This run uses the IHP SG13G2 PDK with a modified .lib file. The gates' delay, capacitance and power values were changed, so the results differ from those of the original IHP SG13G2. The other PDK files (.lef, .gds, wire RC) are unchanged.

==> src/rtl/if_pc_gen.sv <==
// Instruction-fetch PC generator: boot sequencing, sequential fetch,
// jump redirect (overrides stall), stall hold and a fetch counter.
module if_pc_gen #(
  parameter int                    ADDR_WIDTH = 32,
  parameter logic [ADDR_WIDTH-1:0] RST_ADDR   = '0,
  parameter int                    CNT_WIDTH  = 32
) (
  input  logic                  clk,
  input  logic                  rst_n,
  input  logic                  jump_en_i,
  input  logic [ADDR_WIDTH-1:0] jump_addr_i,
  input  logic                  pipeline_stall_i,
  output logic [ADDR_WIDTH-1:0] pc_o,
  output logic                  rom_ce_o,
  output logic                  misalign_o,
  output logic [CNT_WIDTH-1:0]  fetch_cnt_o
);

  typedef enum logic {
    BOOT = 1'b0,
    RUN  = 1'b1
  } state_e;

  state_e state_q;
  state_e state_d;

  logic [ADDR_WIDTH-1:0] pc_d;
  logic [CNT_WIDTH-1:0]  cnt_d;
  logic                  mis_d;
  logic                  ce_d;

  always_ff @(posedge clk or negedge rst_n) begin
    if (!rst_n) begin
      state_q <= BOOT;
    end else begin
      state_q <= state_d;
    end
  end

  always_comb begin
    state_d = state_q;
    unique case (state_q)
      BOOT:    state_d = RUN;
      RUN:     state_d = RUN;
      default: state_d = BOOT;
    endcase
  end

  // Jump wins over stall so a redirect is never dropped.
  always_comb begin
    pc_d  = pc_o;
    cnt_d = fetch_cnt_o;
    mis_d = 1'b0;
    ce_d  = (state_d == RUN);
    if (state_q == RUN) begin
      unique case (1'b1)
        jump_en_i: begin
          pc_d  = {jump_addr_i[ADDR_WIDTH-1:2], 2'b00};
          cnt_d = fetch_cnt_o + CNT_WIDTH'(1);
          mis_d = |jump_addr_i[1:0];
        end
        (!jump_en_i && pipeline_stall_i): begin
          pc_d = pc_o;
        end
        default: begin
          pc_d  = pc_o + ADDR_WIDTH'(4);
          cnt_d = fetch_cnt_o + CNT_WIDTH'(1);
        end
      endcase
    end
  end

  always_ff @(posedge clk or negedge rst_n) begin
    if (!rst_n) begin
      pc_o        <= RST_ADDR;
      rom_ce_o    <= 1'b0;
      misalign_o  <= 1'b0;
      fetch_cnt_o <= '0;
    end else begin
      pc_o        <= pc_d;
      rom_ce_o    <= ce_d;
      misalign_o  <= mis_d;
      fetch_cnt_o <= cnt_d;
    end
  end

endmodule
==> config.mk <==
export PLATFORM = ihp-sg13g2
export DESIGN_NAME = if_pc_gen
export DESIGN_NICKNAME = d
export VERILOG_FILES = /design/src/rtl/if_pc_gen.sv
export SDC_FILE = /design/constraint.sdc
export NUM_CORES = 1
export LEC_CHECK = 0
export BUFFER_PORTS_ARGS = -buffer_cell sg13g2_buf_2
export CORE_ASPECT_RATIO = 0.6
export CORE_UTILIZATION = 45
export CTS_CLUSTER_DIAMETER = 100
export CTS_CLUSTER_SIZE = 5
export DETAILED_ROUTE_END_ITERATION = 8
export GPL_TIMING_DRIVEN = 0
export LIB_FILES = /design/modified/sg13g2_stdcell_typ_1p20V_25C.lib
export PLACE_DENSITY = 0.7
export SYNTH_ARGS = -nofsm -noshare
export SYNTH_HDL_FRONTEND = slang
export SYNTH_SLANG_ARGS = --single-unit
==> constraint.sdc <==
create_clock -name clk -period 2.2 [get_ports clk]
set_input_delay 0.44 -clock clk [delete_from_list [all_inputs] [get_ports clk]]
set_output_delay 0.44 -clock clk [all_outputs]
set_load 0.005 [all_outputs]
==> ihp-sg13g2_excerpts/config.mk <==
# Some lines of ihp-sg13g2/config.mk
# A value set with ?= is a default, which the design's own settings replace.
export DONT_USE_CELLS += \
sg13g2_lgcp_1 \
sg13g2_sighold \
sg13g2_slgcp_1 \
sg13g2_dfrbp_2
export IO_PLACER_V ?= Metal2
export IO_PLACER_H ?= Metal3
export CORE_MARGIN ?= 17.5
export PLACE_DENSITY ?= 0.65
export MIN_ROUTING_LAYER    ?= Metal2
export MAX_ROUTING_LAYER    ?= Metal5
==> ihp-sg13g2_excerpts/tech.lef <==
# Some lines of ihp-sg13g2/lef/sg13g2_tech.lef
LAYER Metal2
  TYPE ROUTING ;
  DIRECTION VERTICAL ;
  PITCH 0.48 ;
  WIDTH 0.20 ;
END Metal2
LAYER Metal3
  TYPE ROUTING ;
  DIRECTION HORIZONTAL ;
  PITCH 0.42 ;
  WIDTH 0.20 ;
END Metal3
LAYER Metal4
  TYPE ROUTING ;
  DIRECTION VERTICAL ;
  PITCH 0.48 ;
  WIDTH 0.20 ;
END Metal4
LAYER Metal5
  TYPE ROUTING ;
  DIRECTION HORIZONTAL ;
  PITCH 0.42 ;
  WIDTH 0.20 ;
END Metal5
# Some lines of ihp-sg13g2/lef/sg13g2_stdcell.lef
SITE CoreSite
  CLASS CORE ;
  SIZE 0.48 BY 3.78 ;
END CoreSite
==> ihp-sg13g2_excerpts/setRC.tcl <==
# Some lines of ihp-sg13g2/setRC.tcl
# Resistance in kohm and capacitance in pF, per um of wire. Final timing uses extracted values instead.
set_layer_rc -layer Metal2 -resistance 2.53519E-03 -capacitance 1.69121E-04
set_layer_rc -layer Metal3 -resistance 1.54329E-03 -capacitance 1.82832E-04
set_layer_rc -layer Metal4 -resistance 6.31424E-04 -capacitance 1.66454E-04
set_layer_rc -layer Metal5 -resistance 6.84051E-04 -capacitance 8.57431E-05
set_wire_rc -signal -resistance 2.07259E-03 -capacitance 1.73072E-04
set_wire_rc -clock -resistance 2.48603E-03 -capacitance 1.44812E-04
==> ihp-sg13g2_excerpts/modified/cells.lib <==
/* modified .lib (not the original values) */
/* An excerpt, not the whole library; the values are the modified ones that the flow read. Cells:
   for some kinds of gate, the type with the most total area after synthesis of the first run. Some
   cells of the worst setup path after synthesis of the first run are included. Some of that path's
   arcs have their delay table, with only the index points near the path's slews and loads. Where
   several tables fit an arc's edges, the slowest sets its delay; tables that set no delay on this
   path are left out. Further tables are examples, with their first few index points only. Other
   cells, attributes and tables are omitted. */
/* /design/modified/sg13g2_stdcell_typ_1p20V_25C.lib (modified) */
library (sg13g2_stdcell_typ_1p20V_25C) {
  delay_model : table_lookup;
  capacitive_load_unit (1,pf);
  leakage_power_unit : "1pW";
  time_unit : "1ns";
  voltage_unit : "1V";
  nom_voltage : 1.2;
  power_lut_template (POWER_7x7ds1) {
    variable_1 : input_transition_time;
    variable_2 : total_output_net_capacitance;
  }
  lu_table_template (TIMING_DELAY_7x7ds1) {
    variable_1 : input_net_transition;
    variable_2 : total_output_net_capacitance;
  }
  power_lut_template (passive_POWER_7x1ds1) {
    variable_1 : input_transition_time;
  }
  cell (sg13g2_a221oi_1) {
    area : 14.5152;
    pin (Y) {
      direction : "output";
      function : "!((A1*A2)+(B1*B2)+C1)";
      max_capacitance : 0.3;
      timing () {
        related_pin : "B2";
        timing_sense : negative_unate;
        timing_type : combinational;
        when : "(A1 * !A2 * B1 * !C1)";
        cell_rise (TIMING_DELAY_7x7ds1) {
          index_1 ("0.0966, 0.174");
          index_2 ("0.001, 0.0234");
          values ( \
            "0.238467, 0.590782", \
            "0.275606, 0.637597" \
          );
        }
      }
    }
    pin (A1) {
      direction : "input";
      capacitance : 0.00252157;
    }
    pin (A2) {
      direction : "input";
      capacitance : 0.0025521;
    }
    pin (B1) {
      direction : "input";
      capacitance : 0.00248585;
    }
    pin (B2) {
      direction : "input";
      capacitance : 0.0025675;
    }
    pin (C1) {
      direction : "input";
      capacitance : 0.00242752;
    }
  }
  cell (sg13g2_a22oi_1) {
    area : 10.8486;
    cell_leakage_power : 136.088;
    pin (Y) {
      direction : "output";
      function : "!((A1*A2)+(B1*B2))";
      max_capacitance : 0.3;
    }
    pin (A1) {
      direction : "input";
      capacitance : 0.00263807;
    }
    pin (A2) {
      direction : "input";
      capacitance : 0.00263134;
    }
    pin (B1) {
      direction : "input";
      capacitance : 0.00258219;
    }
    pin (B2) {
      direction : "input";
      capacitance : 0.00256308;
    }
  }
  cell (sg13g2_and4_1) {
    area : 14.5152;
    cell_leakage_power : 104.817;
    pin (X) {
      direction : "output";
      function : "(A*B*C*D)";
      max_capacitance : 0.3;
    }
    pin (A) {
      direction : "input";
      capacitance : 0.00267784;
    }
    pin (B) {
      direction : "input";
      capacitance : 0.00282024;
    }
    pin (C) {
      direction : "input";
      capacitance : 0.00281504;
    }
    pin (D) {
      direction : "input";
      capacitance : 0.00282404;
    }
  }
  cell (sg13g2_and4_2) {
    area : 16.3296;
    pin (X) {
      direction : "output";
      function : "(A*B*C*D)";
      max_capacitance : 0.6;
      timing () {
        related_pin : "D";
        timing_sense : positive_unate;
        timing_type : combinational;
        cell_rise (TIMING_DELAY_7x7ds1) {
          index_1 ("0.0966, 0.174, 0.3294");
          index_2 ("0.001, 0.0468");
          values ( \
            "0.271308, 0.408375", \
            "0.301271, 0.439442", \
            "0.348908, 0.490618" \
          );
        }
      }
    }
    pin (A) {
      direction : "input";
      capacitance : 0.00268225;
    }
    pin (B) {
      direction : "input";
      capacitance : 0.00281662;
    }
    pin (C) {
      direction : "input";
      capacitance : 0.00281414;
    }
    pin (D) {
      direction : "input";
      capacitance : 0.00282172;
    }
  }
  cell (sg13g2_buf_1) {
    area : 7.2576;
    cell_leakage_power : 112.523;
    pin (X) {
      direction : "output";
      function : "A";
      max_capacitance : 0.3;
      timing () {
        related_pin : "A";
        timing_sense : positive_unate;
        timing_type : combinational;
        cell_rise (TIMING_DELAY_7x7ds1) {
          index_1 ("0.0186, 0.0966");
          index_2 ("0.001, 0.0234, 0.039");
          values ( \
            "0.0661022, 0.153369, 0.211325", \
            "0.110356, 0.198473, 0.256524" \
          );
        }
      }
    }
    pin (A) {
      direction : "input";
      capacitance : 0.0026029;
    }
  }
  cell (sg13g2_dfrbpq_1) {
    area : 48.9888;
    cell_leakage_power : 617.724;
    pin (Q) {
      direction : "output";
      function : "IQ";
      max_capacitance : 0.3;
      timing () {
        related_pin : "CLK";
        timing_sense : non_unate;
        timing_type : rising_edge;
        cell_rise (TIMING_DELAY_7x7ds1) {
          index_1 ("0.0186, 0.0966");
          index_2 ("0.001, 0.0234, 0.039");
          values ( \
            "0.262604, 0.372214, 0.444985", \
            "0.325723, 0.436299, 0.509265" \
          );
        }
      }
    }
    pin (CLK) {
      direction : "input";
      capacitance : 0.00271429;
      internal_power () {
        rise_power (passive_POWER_7x1ds1) {
          index_1 ("0.0186, 0.0966");
          values ( \
            "0.0161283, 0.0155643" \
          );
        }
      }
    }
    pin (D) {
      direction : "input";
      capacitance : 0.00139123;
    }
    pin (RESET_B) {
      direction : "input";
      capacitance : 0.00498493;
    }
    ff (IQ,IQN) {
      clear : "RESET_B'";
      clocked_on : "CLK";
      next_state : "D";
    }
  }
  cell (sg13g2_inv_1) {
    area : 5.4432;
    cell_leakage_power : 51.6626;
    pin (Y) {
      direction : "output";
      function : "!(A)";
      max_capacitance : 0.3;
      timing () {
        related_pin : "A";
        timing_sense : negative_unate;
        timing_type : combinational;
        cell_rise (TIMING_DELAY_7x7ds1) {
          index_1 ("0.0186, 0.0966, 0.174");
          index_2 ("0.001, 0.0234");
          values ( \
            "0.0335205, 0.138382", \
            "0.0649284, 0.207628", \
            "0.0806187, 0.262479" \
          );
        }
      }
    }
    pin (A) {
      direction : "input";
      capacitance : 0.00260938;
    }
  }
  cell (sg13g2_mux2_1) {
    area : 18.144;
    cell_leakage_power : 174.901;
    pin (X) {
      direction : "output";
      function : "(!S*A0)+(S*A1)";
      max_capacitance : 0.3;
      timing () {
        related_pin : "A0";
        timing_sense : positive_unate;
        timing_type : combinational;
        cell_rise (TIMING_DELAY_7x7ds1) {
          index_1 ("0.0186, 0.0966");
          index_2 ("0.001, 0.0234, 0.039");
          values ( \
            "0.0762072, 0.144328, 0.187146", \
            "0.110464, 0.178905, 0.221816" \
          );
        }
      }
    }
    pin (A0) {
      direction : "input";
      capacitance : 0.00289177;
    }
    pin (A1) {
      direction : "input";
      capacitance : 0.00299999;
    }
    pin (S) {
      direction : "input";
      capacitance : 0.00525232;
    }
  }
  cell (sg13g2_nand4_1) {
    area : 10.8864;
    cell_leakage_power : 81.4989;
    pin (Y) {
      direction : "output";
      function : "!(A*B*C*D)";
      max_capacitance : 0.3;
      timing () {
        related_pin : "D";
        timing_sense : negative_unate;
        timing_type : combinational;
        cell_fall (TIMING_DELAY_7x7ds1) {
          index_1 ("0.0186, 0.0966, 0.174");
          index_2 ("0.001, 0.0234");
          values ( \
            "0.117798, 0.370464", \
            "0.154487, 0.411779", \
            "0.17963, 0.445079" \
          );
        }
      }
    }
    pin (A) {
      direction : "input";
      capacitance : 0.00235424;
    }
    pin (B) {
      direction : "input";
      capacitance : 0.00246848;
    }
    pin (C) {
      direction : "input";
      capacitance : 0.00248384;
    }
    pin (D) {
      direction : "input";
      capacitance : 0.00245946;
    }
  }
  cell (sg13g2_nor2_1) {
    area : 7.2576;
    cell_leakage_power : 76.2896;
    pin (Y) {
      direction : "output";
      function : "!(A+B)";
      max_capacitance : 0.3;
    }
    pin (A) {
      direction : "input";
      capacitance : 0.00346638;
    }
    pin (B) {
      direction : "input";
      capacitance : 0.00332773;
    }
  }
  cell (sg13g2_nor4_2) {
    area : 21.7728;
    pin (Y) {
      direction : "output";
      function : "!(A+B+C+D)";
      max_capacitance : 0.6;
      timing () {
        related_pin : "D";
        timing_sense : negative_unate;
        timing_type : combinational;
        cell_rise (TIMING_DELAY_7x7ds1) {
          index_1 ("0.174, 0.3294");
          index_2 ("0.001, 0.0468, 0.078");
          values ( \
            "0.163924, 0.616753, 0.907587", \
            "0.203172, 0.707112, 0.999674" \
          );
        }
      }
    }
    pin (A) {
      direction : "input";
      capacitance : 0.00656512;
    }
    pin (B) {
      direction : "input";
      capacitance : 0.00651756;
    }
    pin (C) {
      direction : "input";
      capacitance : 0.00646615;
    }
    pin (D) {
      direction : "input";
      capacitance : 0.00630873;
    }
  }
  cell (sg13g2_o21ai_1) {
    area : 9.072;
    cell_leakage_power : 115.242;
    pin (Y) {
      direction : "output";
      function : "!((A1+A2)*B1)";
      max_capacitance : 0.3;
      timing () {
        related_pin : "A1";
        timing_sense : negative_unate;
        timing_type : combinational;
        cell_rise (TIMING_DELAY_7x7ds1) {
          index_1 ("0.0186, 0.0966");
          index_2 ("0.001, 0.0234, 0.039");
          values ( \
            "0.0895676, 0.29966, 0.443519", \
            "0.127767, 0.343083, 0.48732" \
          );
        }
      }
      internal_power () {
        related_pin : "B1";
        rise_power (POWER_7x7ds1) {
          index_1 ("0.0186, 0.0966, 0.174");
          index_2 ("0.001, 0.0234");
          values ( \
            "0.00210589, 0.0027445", \
            "0.00191518, 0.002451", \
            "0.00209956, 0.00227113" \
          );
        }
      }
    }
    pin (A1) {
      direction : "input";
      capacitance : 0.00296696;
    }
    pin (A2) {
      direction : "input";
      capacitance : 0.00293973;
    }
    pin (B1) {
      direction : "input";
      capacitance : 0.00282447;
    }
  }
  cell (sg13g2_or2_1) {
    area : 9.072;
    cell_leakage_power : 163.151;
    pin (X) {
      direction : "output";
      function : "(A+B)";
      max_capacitance : 0.3;
      timing () {
        related_pin : "A";
        timing_sense : positive_unate;
        timing_type : combinational;
        cell_rise (TIMING_DELAY_7x7ds1) {
          index_1 ("0.0186, 0.0966, 0.174");
          index_2 ("0.001, 0.0234");
          values ( \
            "0.0896231, 0.194522", \
            "0.148713, 0.254445", \
            "0.18682, 0.293934" \
          );
        }
      }
    }
    pin (A) {
      direction : "input";
      capacitance : 0.00229594;
    }
    pin (B) {
      direction : "input";
      capacitance : 0.00213632;
    }
  }
  cell (sg13g2_tiehi) {
    area : 7.2576;
    cell_leakage_power : 82.4539;
    pin (L_HI) {
      direction : "output";
      function : "1";
    }
  }
  cell (sg13g2_xnor2_1) {
    area : 14.5152;
    cell_leakage_power : 192.819;
    pin (Y) {
      direction : "output";
      function : "!(A^B)";
      max_capacitance : 0.3;
      timing () {
        related_pin : "A";
        timing_sense : non_unate;
        timing_type : combinational;
        cell_rise (TIMING_DELAY_7x7ds1) {
          index_1 ("0.0186, 0.0966, 0.174");
          index_2 ("0.001, 0.0234");
          values ( \
            "0.0794183, 0.272166", \
            "0.119629, 0.319131", \
            "0.144609, 0.359696" \
          );
        }
      }
      internal_power () {
        related_pin : "B";
        rise_power (POWER_7x7ds1) {
          index_1 ("0.0186, 0.0966");
          index_2 ("0.001, 0.0234");
          values ( \
            "0.00795466, 0.0079216", \
            "0.00761747, 0.00777512" \
          );
        }
      }
    }
    pin (A) {
      direction : "input";
      capacitance : 0.00635262;
    }
    pin (B) {
      direction : "input";
      capacitance : 0.00574979;
    }
  }
}
# results with the modified .lib
# Cells and area after synthesis of the first run, for the excerpt's cell types
# synth_cells_by_type
cell,n,total_area_um2
dfrbpq_1,64,3135.3
xnor2_1,26,377.4
o21ai_1,38,344.7
nand4_1,22,239.5
nor2_1,28,203.2
and4_1,11,159.7
a22oi_1,13,141.0
buf_1,16,116.1
inv_1,17,92.5
nor4_2,4,87.1
a221oi_1,5,72.6
mux2_1,1,18.1
or2_1,2,18.1
and4_2,1,16.3
tiehi,1,7.3
types not in the excerpt (20),130,1275.5
total,379,6304.5

# Slew, load and delay along the worst setup path after synthesis of the first run
# Ideal clock, no wire load.
# synth_launch
kind,reg-to-reg
launch_clock_arrival_ns,0.0000
# synth_arcs
cell,arc,edge_in_out,input_transition_ns,fanout,load_cap_pF,arc_delay_ns
dfrbpq_1,CLK to Q,rise to rise,0.0000,5,0.0148,0.3148
nand4_1,D to Y,rise to fall,0.1176,4,0.0178,0.3555
nor4_2,D to Y,fall to rise,0.3287,2,0.0054,0.2517
and4_2,D to X,rise to rise,0.2302,7,0.0184,0.3714
nand4_1,D to Y,rise to fall,0.1018,1,0.0025,0.1736
a221oi_1,B2 to Y,fall to rise,0.1214,1,0.0014,0.2564
# synth_capture
arrival_time_ns,1.7235
required_time_ns,1.9267
path_slack_ns,0.2032

# results with the modified .lib
==> impl_results.md, run 1 <==
- CP Capture Type: register
- RR Startpoint: pc_o[5]
- Nets@finish: ~600
- Unique masters post-synth: 35
- Synthesized flop and latch total: 64
- DR vias: 3599
- Fin Hold WS: between 0.3 and 0.4 ns
- Setup violators final: 0
- Routed length per instance: just over 30 um
- Setup WS post-layout: ~0.023 ns
- CP arrival: about 2.3 ns
- Ys Warns: 1
- # clock sinks: 64
- Synthesized netlist cell count: 379
- Run status: finished, violations left
- Worst-Margin Slew: ~0.42 ns
- DR pass1 iterations: 5
- RSZ-0062 raised after global routing: true
- Cell Area, Synth: ~0.0063 mm^2
- Root Buffer: buf_8
- Sequential area share after synthesis: 0.497
- Violated checks: max-fanout violations
- # IOs: 102
- Routed WL: approximately 17 mm
- Pin count of the biggest net entering global routing: 17
- Hold Path End: misalign_o
- Final hold vios: 0
- Commonest register cell after synthesis: dfrbpq_1
- Fillers: around 650
- First-pass GRT wire length: about 25 mm
- Fmax: between 0.4 and 0.5 GHz
- Die height: approximately 130 um
- Avg Inst Size Synth: between 15 and 20 um^2
- Die area: between 0.02 and 0.025 mm^2
- Hold-fix buffers, CTS: 0
- Clock Path Buffers: 2
- Die W: 188 um
- Top cell type's share of synthesized area: 0.497
- Leading area contributor after synthesis: dfrbpq_1
- All-layer global routing usage: 0.0967
- Tcrit/Tclk final: 0.989
- VDD IR max: just over 9 mV
- Tap cells: 0
- Area Growth Syn to Fin: 37.8%
- Clock transition at path regs: 0.04 ns
- Pleak: ~450 nW
- Critical Path Source Type: register
- H-tree levels: 4
- Worst-path fanout max: 6
- HP Start: jump_addr_i[1]
- Max-fanout violation count: 1
- Synth area leaders: dfrbpq_1 50%, xnor2_1 6.0%, o21ai_1 5.5%, nand4_1 3.8%, nor2_1 3.2%
- Vias in the first global route: between 3000 and 4000
- Pins over their slew limit: 0
- Clock Skew: 0.00969 ns
- Total of max-cap violations: 0
- Share of layout cells above drive strength 1: 0.298
- Via density: 6.38
- I/O Buffers: 99
- Core Footprint: 0.0132 mm^2
- # diodes: 0
- R2r endpoint: pc_o[20]
- TritonCTS Buffers: 17
- Pwr Density: 533 mW/mm^2
- R2R Setup Slk: around 0.023 ns
- Worst Path Required: 2.33 ns
- Routed Antenna Nets: 0
- Worst Hold Class: primary input to register
- Tmin final: 2.18 ns
- Slew headroom: 0.833
- DRC viols: 0
- Final TNS setup: 0 ns
- GRT overflow: 0
- Initial antenna violation count: 0
- Crit Path Category: register to register
- Number of placement rows: 23
- Starting Density: 0.477
- Dpl ws: -0.420 ns
- Drt initial violations: 468
- R2R cell count: 8
- Final RePlAce weighted congestion: 0.518
- Hold Path Cell Cnt: 3
- CTS tree: done
- Hpwl dp: ~13 mm
- Worst-Skew Late Latency: between 0.4 and 0.5 ns
[cell type report]
| class | count | area (um^2) | share of cell area |
|---|---|---|---|
| flip-flops and latches | 64 | 3160 | 0.364 |
| multi-input cells | 273 | 2900 | 0.334 |
| repair buffers | 167 | 1530 | 0.176 |
| clock buffers | 17 | 749 | 0.0863 |
| plain buffers | 22 | 221 | 0.0255 |
| inverters | 18 | 102 | 0.0117 |
| tie cells | 3 | 21.8 | 0.00251 |
[state kept, by name, indices dropped and copies added (netlist names)]
| name | count |
|---|---|
| fetch_cnt_o | 32 |
| pc_o | 30 |
| misalign_o | 1 |
| rom_ce_o | 1 |
[cells in the mapped netlist, types with 5 or more instances]
cell	count
dfrbpq_1	64
o21ai_1	38
nor2_1	28
xnor2_1	26
nand2_1	24
nand4_1	22
nand3_1	21
inv_1	17
buf_1	16
a21oi_1	15
a22oi_1	13
and4_1	11
nor3_1	11
nand2b_1	10
and2_1	7
and3_1	6
xor2_1	6
a221oi_1	5
buf_2	5
[placed cells by master (no fill, tap or decap), types with 4 or more instances in the layout]
| cell | n |
|---|---|
| buf_2 | 106 |
| buf_1 | 72 |
| dfrbpq_1 | 50 |
| o21ai_1 | 38 |
| nor2_1 | 26 |
| xnor2_1 | 26 |
| nand2_1 | 23 |
| nand4_1 | 22 |
| nand3_1 | 21 |
| buf_16 | 17 |
| inv_1 | 16 |
| a21oi_1 | 15 |
| dfrbpq_2 | 14 |
| a22oi_1 | 13 |
| and4_1 | 11 |
| nand2b_1 | 10 |
| buf_8 | 9 |
| nor3_1 | 9 |
| and2_1 | 7 |
| and3_1 | 6 |
| xor2_1 | 6 |
| nor3_2 | 5 |
| a221oi_1 | 5 |
| and3_2 | 4 |
| nor4_2 | 4 |
| nand3b_1 | 4 |
| nor4_1 | 4 |
| a21o_1 | 4 |
[worst max path at each step]
stage / start / to / slack, ns / cells past startpoint
2_1_floorplan: pc_o[17] / pc_o[30] / 0.20 / 5
3_3_place_gp: pc_o[7] / pc_o[22] / -0.15 / 6
3_5_place_dp: pc_o[5] / pc_o[22] / -0.42 / 7
4_1_cts: pc_o[2] / pc_o[22] / 0.007 / 8
5_1_grt: pc_o[5] / pc_o[20] / -0.1 / 8
6_report: pc_o[5] / pc_o[20] / 0.02 / 8
[where the power goes]
| part | switching (W) | internal (W) | total, W |
|---|---|---|---|
| clock network | 0.000439 | 0.00111 | 0.00155 |
| registers | 0.000105 | 0.00254 | 0.00264 |
| logic | 0.000219 | 0.000221 | 0.000440 |
| total | 0.000763 | 0.00387 | 0.00463 |
[metrics by stage]
| stage | total power [W] | util | instance area [um^2] | std cells |
|---|---|---|---|---|
| floorplan | 0.00281 | - | 6310 | 380 |
| global placement | 0.00303 | 0.545 | 7210 | 479 |
| detailed placement | 0.00305 | 0.560 | 7410 | 507 |
| CTS | 0.00460 | 0.631 | 8350 | 536 |
| global route | 0.00475 | 0.657 | 8690 | 564 |
| finish | 0.00463 | 0.657 | 8690 | 564 |
[kinds of logic (layout without fill, tap and decap cells)]
kind of cell	Yosys count	in the layout	share of synthesized area
simple gates	165	165	0.262
mux	1	1	0.00288
xor+xnor	32	32	0.0737
flops	64	64	0.497
compound gates	75	75	0.118
other cells	2	3	0.00230
buf+inv	40	224	0.0437
[critical path, cell delays in order, from the launching register on]
cell	delay (ns)
dfrbpq_2	0.36
nand4_1	0.21
buf_2	0.20
buf_8	0.13
or2_1	0.20
buf_8	0.14
nor2_2	0.11
nand3_1	0.18
a221oi_1	0.34
[per-layer routing]
layer / track usage / wire, um
Metal2: 0.210 / 7530
Metal5: 0 / 146
Metal4: 0.00155 / 758
Metal3: 0.179 / 8750
[repair_timing]
item	4_1_cts	5_1_grt
resized for setup	17	28
pin swaps	13	24
endpoints found under the setup margin	39	32
setup buffers	12	28
(Power assumes the default switching activity.)
==> inputs of run 2 (changes only) <==
CORE_UTILIZATION = 54   (was 45)
PLACE_DENSITY = 0.82   (was 0.7)
# results with the modified .lib
==> run 2 against run 1 <==
The flow still finishes with violations (max-fanout violations); clock power hardly changed; sequential power about the same; largest cell class unchanged; cell area is 1.4% lower; sequential share of layout area rose by 0.64 points; highest routed layer unchanged; global-route usage is 1.2 points higher; largest power group unchanged; critical path type unchanged; combinational power is 1% higher.
==> impl_results.md, run 2 (synthesized netlist as in run 1, its figures left out) <==
- Run status: finished, violations left
- Violated checks: max-fanout violations
- Worst-path fanout max: 8 (+2)
- Routed WL: 16.9 mm (-1.9%)
- Reg with most FFs: fetch_cnt_o
- Vias in the first global route: 3666 (+0.99%)
- First-pass GRT wire length: 25.0 mm (-1.9%)
- WL Metal4: 1.02 mm (+35%)
- Worst-Margin Slew: 0.329 ns (-0.0904 ns)
- Starting Density: 0.571 (+0.0940)
- Clock transition at path regs: 0.04 ns (about the same)
- DR vias: 3619 (+0.56%)
- Clock Path Buffers: 2 (unchanged)
- GRT overflow: 0 (unchanged)
- Design Power: 0.00463 W (+0.13%)
- Via density: 6.52 (+2.2%)
- Placed Instance Area: 0.00741 mm^2 (unchanged)
- Critical Path Source Type: register
- Worst Path Required: 2.34 ns (about the same)
- Post-route cell area: 0.00856 mm^2 (-1.4%)
- Metal3 Wirelength: 8.19 mm (-6.4%)
- # diodes: 0 (unchanged)
- # clock sinks: 64 (unchanged)
- Final core utilization: 0.775 (+0.118)
- Most frequent CP cell: buf_2
- Hold-fix buffers, CTS: 0 (unchanged)
- Area Growth Syn to Fin: 35.8%
- Total of max-cap violations: 0 (unchanged)
- DRC viols: 0 (unchanged)
- Die area: 0.0207 mm^2 (-13%)
- Tmin final: 2.14 ns (-0.0338 ns)
- Final hold vios: 0 (unchanged)
- I/O Buffers: 99 (unchanged)
- Most common cell after layout, fill and taps aside: buf_2
- Tap cells: 0 (unchanged)
- Setup violators final: 0 (unchanged)
- Fin Hold WS: 0.312 ns (+0.000861 ns)
- Pwr Density: 541 mW/mm^2 (+1.6%)
- Routed Antenna Nets: 0 (unchanged)
- Drt initial violations: 374 (-20%)
- Routed length per instance: 30.4 um (-0.31%)
- # IOs: 102 (unchanged)
- Cell Chain, Critical Path: nand4_1, buf_2, nor2_2, buf_2, buf_4, and3_2, a221oi_1, nor4_2
- Nets@finish: 593 (-1.5%)
- Max-fanout violation count: 1 (unchanged)
- CP max stage delay: 0.35 ns (about the same)
- Pin count of the biggest net entering global routing: 17 (unchanged)
- Share of layout cells above drive strength 1: 0.314 (+0.0156)
- Fmax: 0.467 GHz (+1.6%)
- DR pass1 iterations: 4 (-1)
- Initial antenna violation count: 0 (unchanged)
- CP arrival: 2.28 ns (-0.02 ns)
- Clock Skew: 0.00936 ns (-0.000331 ns)
- Tcrit/Tclk final: 0.974 (-0.0154)
- H-tree levels: 4 (unchanged)
- RSZ-0062 raised after global routing: true
- All-layer global routing usage: 0.109 (+0.0119)
- Die W: 175 um (-7.1%)
- Final TNS setup: 0 ns (unchanged)
- Max reg flops: 32 (unchanged)
- Pins over their slew limit: 0 (unchanged)
- VDD IR max: 4.81 mV (-48%)
- Slew headroom: 0.869 (+0.0361)
- Final RePlAce weighted congestion: 0.512 (-1.2%)
- Root Buffer: buf_8
- Die height: 119 um (-6.3%)
- CTS tree: done
- Metal2 WL: 7.49 mm (-0.62%)
- Most frequent cells in the layout: 103 x buf_2, 68 x buf_1, 44 x dfrbpq_1
- Crit Path Category: register to register
- TritonCTS Buffers: 17 (unchanged)
- Worst-Skew Late Latency: 0.43 ns (about the same)
- Number of placement rows: 21 (-8.7%)
- CP max stage cell: dfrbpq_2
- Core Footprint: 0.0110 mm^2 (-16%)
- Worst Hold Class: primary input to register
- Pleak: 275 nW (-39%)
- CP Capture Type: register
- Hpwl dp: 12.7 mm (-1.6%)
- Biggest regs: fetch_cnt_o: 32 flops, pc_o: 30 flops
run 2: cell count changes in the layout (fill, tap and decap cells not counted), moves of 3 or more:
cell	previous run	this run
dfrbpq_2	14	20
buf_8	9	4
buf_4	2	6
buf_1	72	68
buf_2	106	103
dfrbpq_1	50	44
run 2: stage by stage:
| stage | instances | worst slack, ns |
|---|---|---|
| floorplan | 380 | 0.203 |
| global placement | 479 | -0.192 |
| detailed placement | 507 | -0.477 |
| CTS | 534 | 0.00368 |
| global route | 555 | -0.0374 |
| finish | 555 | 0.0572 |
run 2: cell type report:
class | count | area, um^2
plain buffers | 21 | 194
clock buffers | 17 | 749
fillers | 453 | 2490
inverters | 18 | 102
multi-input cells | 273 | 2930
flip-flops and latches | 64 | 3170
tie cells | 3 | 21.8
repair buffers | 159 | 1390
run 2: worst paths after layout:
| path | from | endpoint | slack, ns | cells past startpoint |
|---|---|---|---|---|
| worst max-delay path | pc_o[7] | pc_o[22] | 0.06 | 8 |
| worst min-delay path | jump_addr_i[1] | misalign_o | 0.31 | 3 |
| worst max register to register | pc_o[7] | pc_o[22] | 0.06 | 8 |
| worst min register to register | fetch_cnt_o[30] | fetch_cnt_o[30] | 0.51 | 1 |
| max in group asynchronous | rst_n | pc_o[23] | 0.94 | 4 |
| min in group asynchronous | rst_n | pc_o[29] | 0.81 | 3 |
run 2: worst max-delay path: cells and delay by family, from the launching register on:
kind / cells / cell delay [ns]
and+or+nand+nor: 4 / 0.78
DFF: 1 / 0.35
buffers and inverters: 3 / 0.55
AOI/OAI and AO/OA: 1 / 0.18
run 2: power breakdown:
group          internal (W)  switching, W  total, W
Combinational      0.000219      0.000226  0.000445
Clock               0.00111      0.000438   0.00154
Sequential          0.00254      0.000106   0.00265
run 2: repair_timing:
action	4_1_cts	5_1_grt
setup endpoints to repair	29	24
gates resized for setup	10	35
setup buffers	10	22
pin swaps	11	23
run 2: per-layer routing:
metal / global-route usage / share of wire / vias up
Metal5: 0.00169 / 0.0097 / -
Metal1: - / - / 1756
Metal3: 0.194 / 0.49 / 190
Metal4: 0.00336 / 0.061 / 15
Metal2: 0.240 / 0.44 / 1658
==> inputs of run 3 (changes only) <==
RECOVER_POWER = 100   (was not set)
# results with the modified .lib
==> run 3 against run 2 <==
The run still ends with max-fanout violations unresolved; clock power barely moved; critical endpoint unchanged; non-clock buffer count did not move; sequential power barely moved; clock skew did not move; sequential share of layout area barely moved; core utilization barely moved; global-route usage did not move; setup slack did not move; critical path depth did not move; highest routed layer unchanged; largest cell class unchanged.
==> impl_results.md, run 3 (synthesized netlist as in run 1, its figures left out) <==
- Cell Chain, Critical Path: nand4_1, buf_2, nor2_2, buf_2, buf_4, and3_2, a221oi_1, nor4_2
- Biggest regs: fetch_cnt_o: 32 flops, pc_o: 30 flops
- Crit Path Category: register to register
- Setup violators final: 0 (unchanged)
- Violated checks: max-fanout violations
- Number of placement rows: 21 (unchanged)
- CTS tree: done
- Final hold vios: 0 (unchanged)
- CP Depth: 8 (unchanged)
- Run status: finished, violations left
- Pin count of the biggest net entering global routing: 17 (unchanged)
- Worst Hold Class: primary input to register
- Drt initial violations: 374 (unchanged)
- CP bufs+invs: 3 (unchanged)
- All-layer global routing usage: 0.109 (unchanged)
- Slew headroom: 0.869 (unchanged)
- Pleak: 276 nW (+0.17%)
- Max reg flops: 32 (unchanged)
- Final core utilization: 0.775 (about the same)
- Cell family with most CP delay: simple AND/OR/NAND/NOR gates
- Core Footprint: 0.0110 mm^2 (unchanged)
- Via density: 6.52 (about the same)
- Most frequent CP cell: buf_2
- VDD IR max: 4.81 mV (unchanged)
- Routed WL: 16.9 mm (about the same)
- Initial antenna violation count: 0 (unchanged)
- First-pass GRT wire length: 25.0 mm (unchanged)
- R2R cell count: 8 (unchanged)
- DP Cell Count: 507 (unchanged)
- Hold-fix buffers, CTS: 0 (unchanged)
- Die height: 119 um (unchanged)
- CP Capture Type: register
- Vias in the first global route: 3666 (unchanged)
- # diodes: 0 (unchanged)
- CP max stage delay: 0.35 ns (about the same)
- Max-fanout violation count: 1 (unchanged)
- Starting Density: 0.571 (unchanged)
- Worst-Skew Late Latency: 0.43 ns (about the same)
- Hpwl dp: 12.7 mm (unchanged)
- # IOs: 102 (unchanged)
- Tap cells: 0 (unchanged)
- # clock sinks: 64 (unchanged)
- Final RePlAce weighted congestion: 0.512 (unchanged)
- H-tree levels: 4 (unchanged)
- Root Buffer: buf_8
- Nets@finish: 593 (unchanged)
- GRT overflow: 0 (unchanged)
- TritonCTS Buffers: 17 (unchanged)
- DRC viols: 0 (unchanged)
- Hold Path Cell Cnt: 3 (unchanged)
- Worst Path Required: 2.34 ns (about the same)
- Total of max-cap violations: 0 (unchanged)
- Die W: 175 um (unchanged)
- Tcrit/Tclk final: 0.974 (unchanged)
- RSZ-0062 raised after global routing: true
- Fmax: 0.467 GHz (unchanged)
- DR pass1 iterations: 4 (unchanged)
- Most common cell after layout, fill and taps aside: buf_2
- Routed length per instance: 30.4 um (about the same)
- Share of layout cells above drive strength 1: 0.312 (-0.00180)
- Reg with most FFs: fetch_cnt_o
- Clock Path Buffers: 2 (unchanged)
- Most frequent cells in the layout: 102 x buf_2, 69 x buf_1, 44 x dfrbpq_1
- Worst-path fanout max: 8 (unchanged)
- Clock Skew: 0.00936 ns (unchanged)
- CP max stage cell: dfrbpq_2
- Final cell count without fillers: 555 (unchanged)
- I/O Buffers: 99 (unchanged)
- Clock transition at path regs: 0.04 ns (about the same)
- Tmin final: 2.14 ns (unchanged)
- Fin Hold WS: 0.311 ns (-0.00146 ns)
- Worst-Margin Slew: 0.329 ns (unchanged)
- Routed Antenna Nets: 0 (unchanged)
- Pins over their slew limit: 0 (unchanged)
- CP arrival: 2.28 ns (about the same)
- DR vias: 3620 (+0.028%)
- Pwr Density: 541 mW/mm^2 (about the same)
- Die area: 0.0207 mm^2 (unchanged)
- Area Growth Syn to Fin: 35.8% (about the same)
- Critical Path Source Type: register
## run 3: cell type report
| type | instances | area [um^2] |
|---|---|---|
| repair buffers | 159 | 1390 |
| plain buffers | 21 | 194 |
| multi-input cells | 273 | 2930 |
| clock buffers | 17 | 749 |
| inverters | 18 | 102 |
| tie cells | 3 | 21.8 |
| flip-flops and latches | 64 | 3170 |
| fillers | 452 | 2490 |
## run 3: metrics by stage
step | power (W) | instance area, um^2 | setup TNS, ns | worst slack [ns]
detailed placement | 0.00305 | 7410 | -5.88 | -0.477
global route | 0.00475 | 8560 | -0.152 | -0.0374
CTS | 0.00459 | 8280 | 0 | 0.00368
floorplan | 0.00281 | 6310 | 0 | 0.203
finish | 0.00463 | 8560 | 0 | 0.0572
global placement | 0.00302 | 7210 | -0.807 | -0.192
## run 3: tightest hold or removal path: cells and delay by family
family                 cells  cell delay, ns
AND/OR/NAND/NOR            2            0.16
buffers and inverters      1            0.07
## run 3: metal layers
layer / GRT usage / wire [um] / vias to the layer above
Metal3: 0.194 / 8200 / 190
Metal5: 0.00169 / 163 / -
Metal1: - / - / 1756
Metal2: 0.240 / 7480 / 1659
Metal4: 0.00336 / 1020 / 15
## run 3: path summary, 6_finish.rpt
kind	from	endpoint	slack, ns
max	pc_o[7]	pc_o[22]	0.06
min	jump_addr_i[1]	misalign_o	0.31
max reg2reg	pc_o[7]	pc_o[22]	0.06
min reg2reg	fetch_cnt_o[30]	fetch_cnt_o[30]	0.51
max in group asynchronous	rst_n	pc_o[23]	0.94
min in group asynchronous	rst_n	pc_o[29]	0.81
## run 3: what timing repair did
item / in CTS / in global routing
gates cloned: 0 / 0
endpoints found under the setup margin: 29 / 24
pin swaps: 11 / 23
resized for setup: 10 / 35
setup buffers: 10 / 22
## run 3: report_power, final
part / switching, W / total [W] / internal (W)
clock: 0.000438 / 0.00154 / 0.00111
sequential: 0.000106 / 0.00265 / 0.00254
combinational: 0.000226 / 0.000445 / 0.000219
total: 0.000769 / 0.00463 / 0.00386
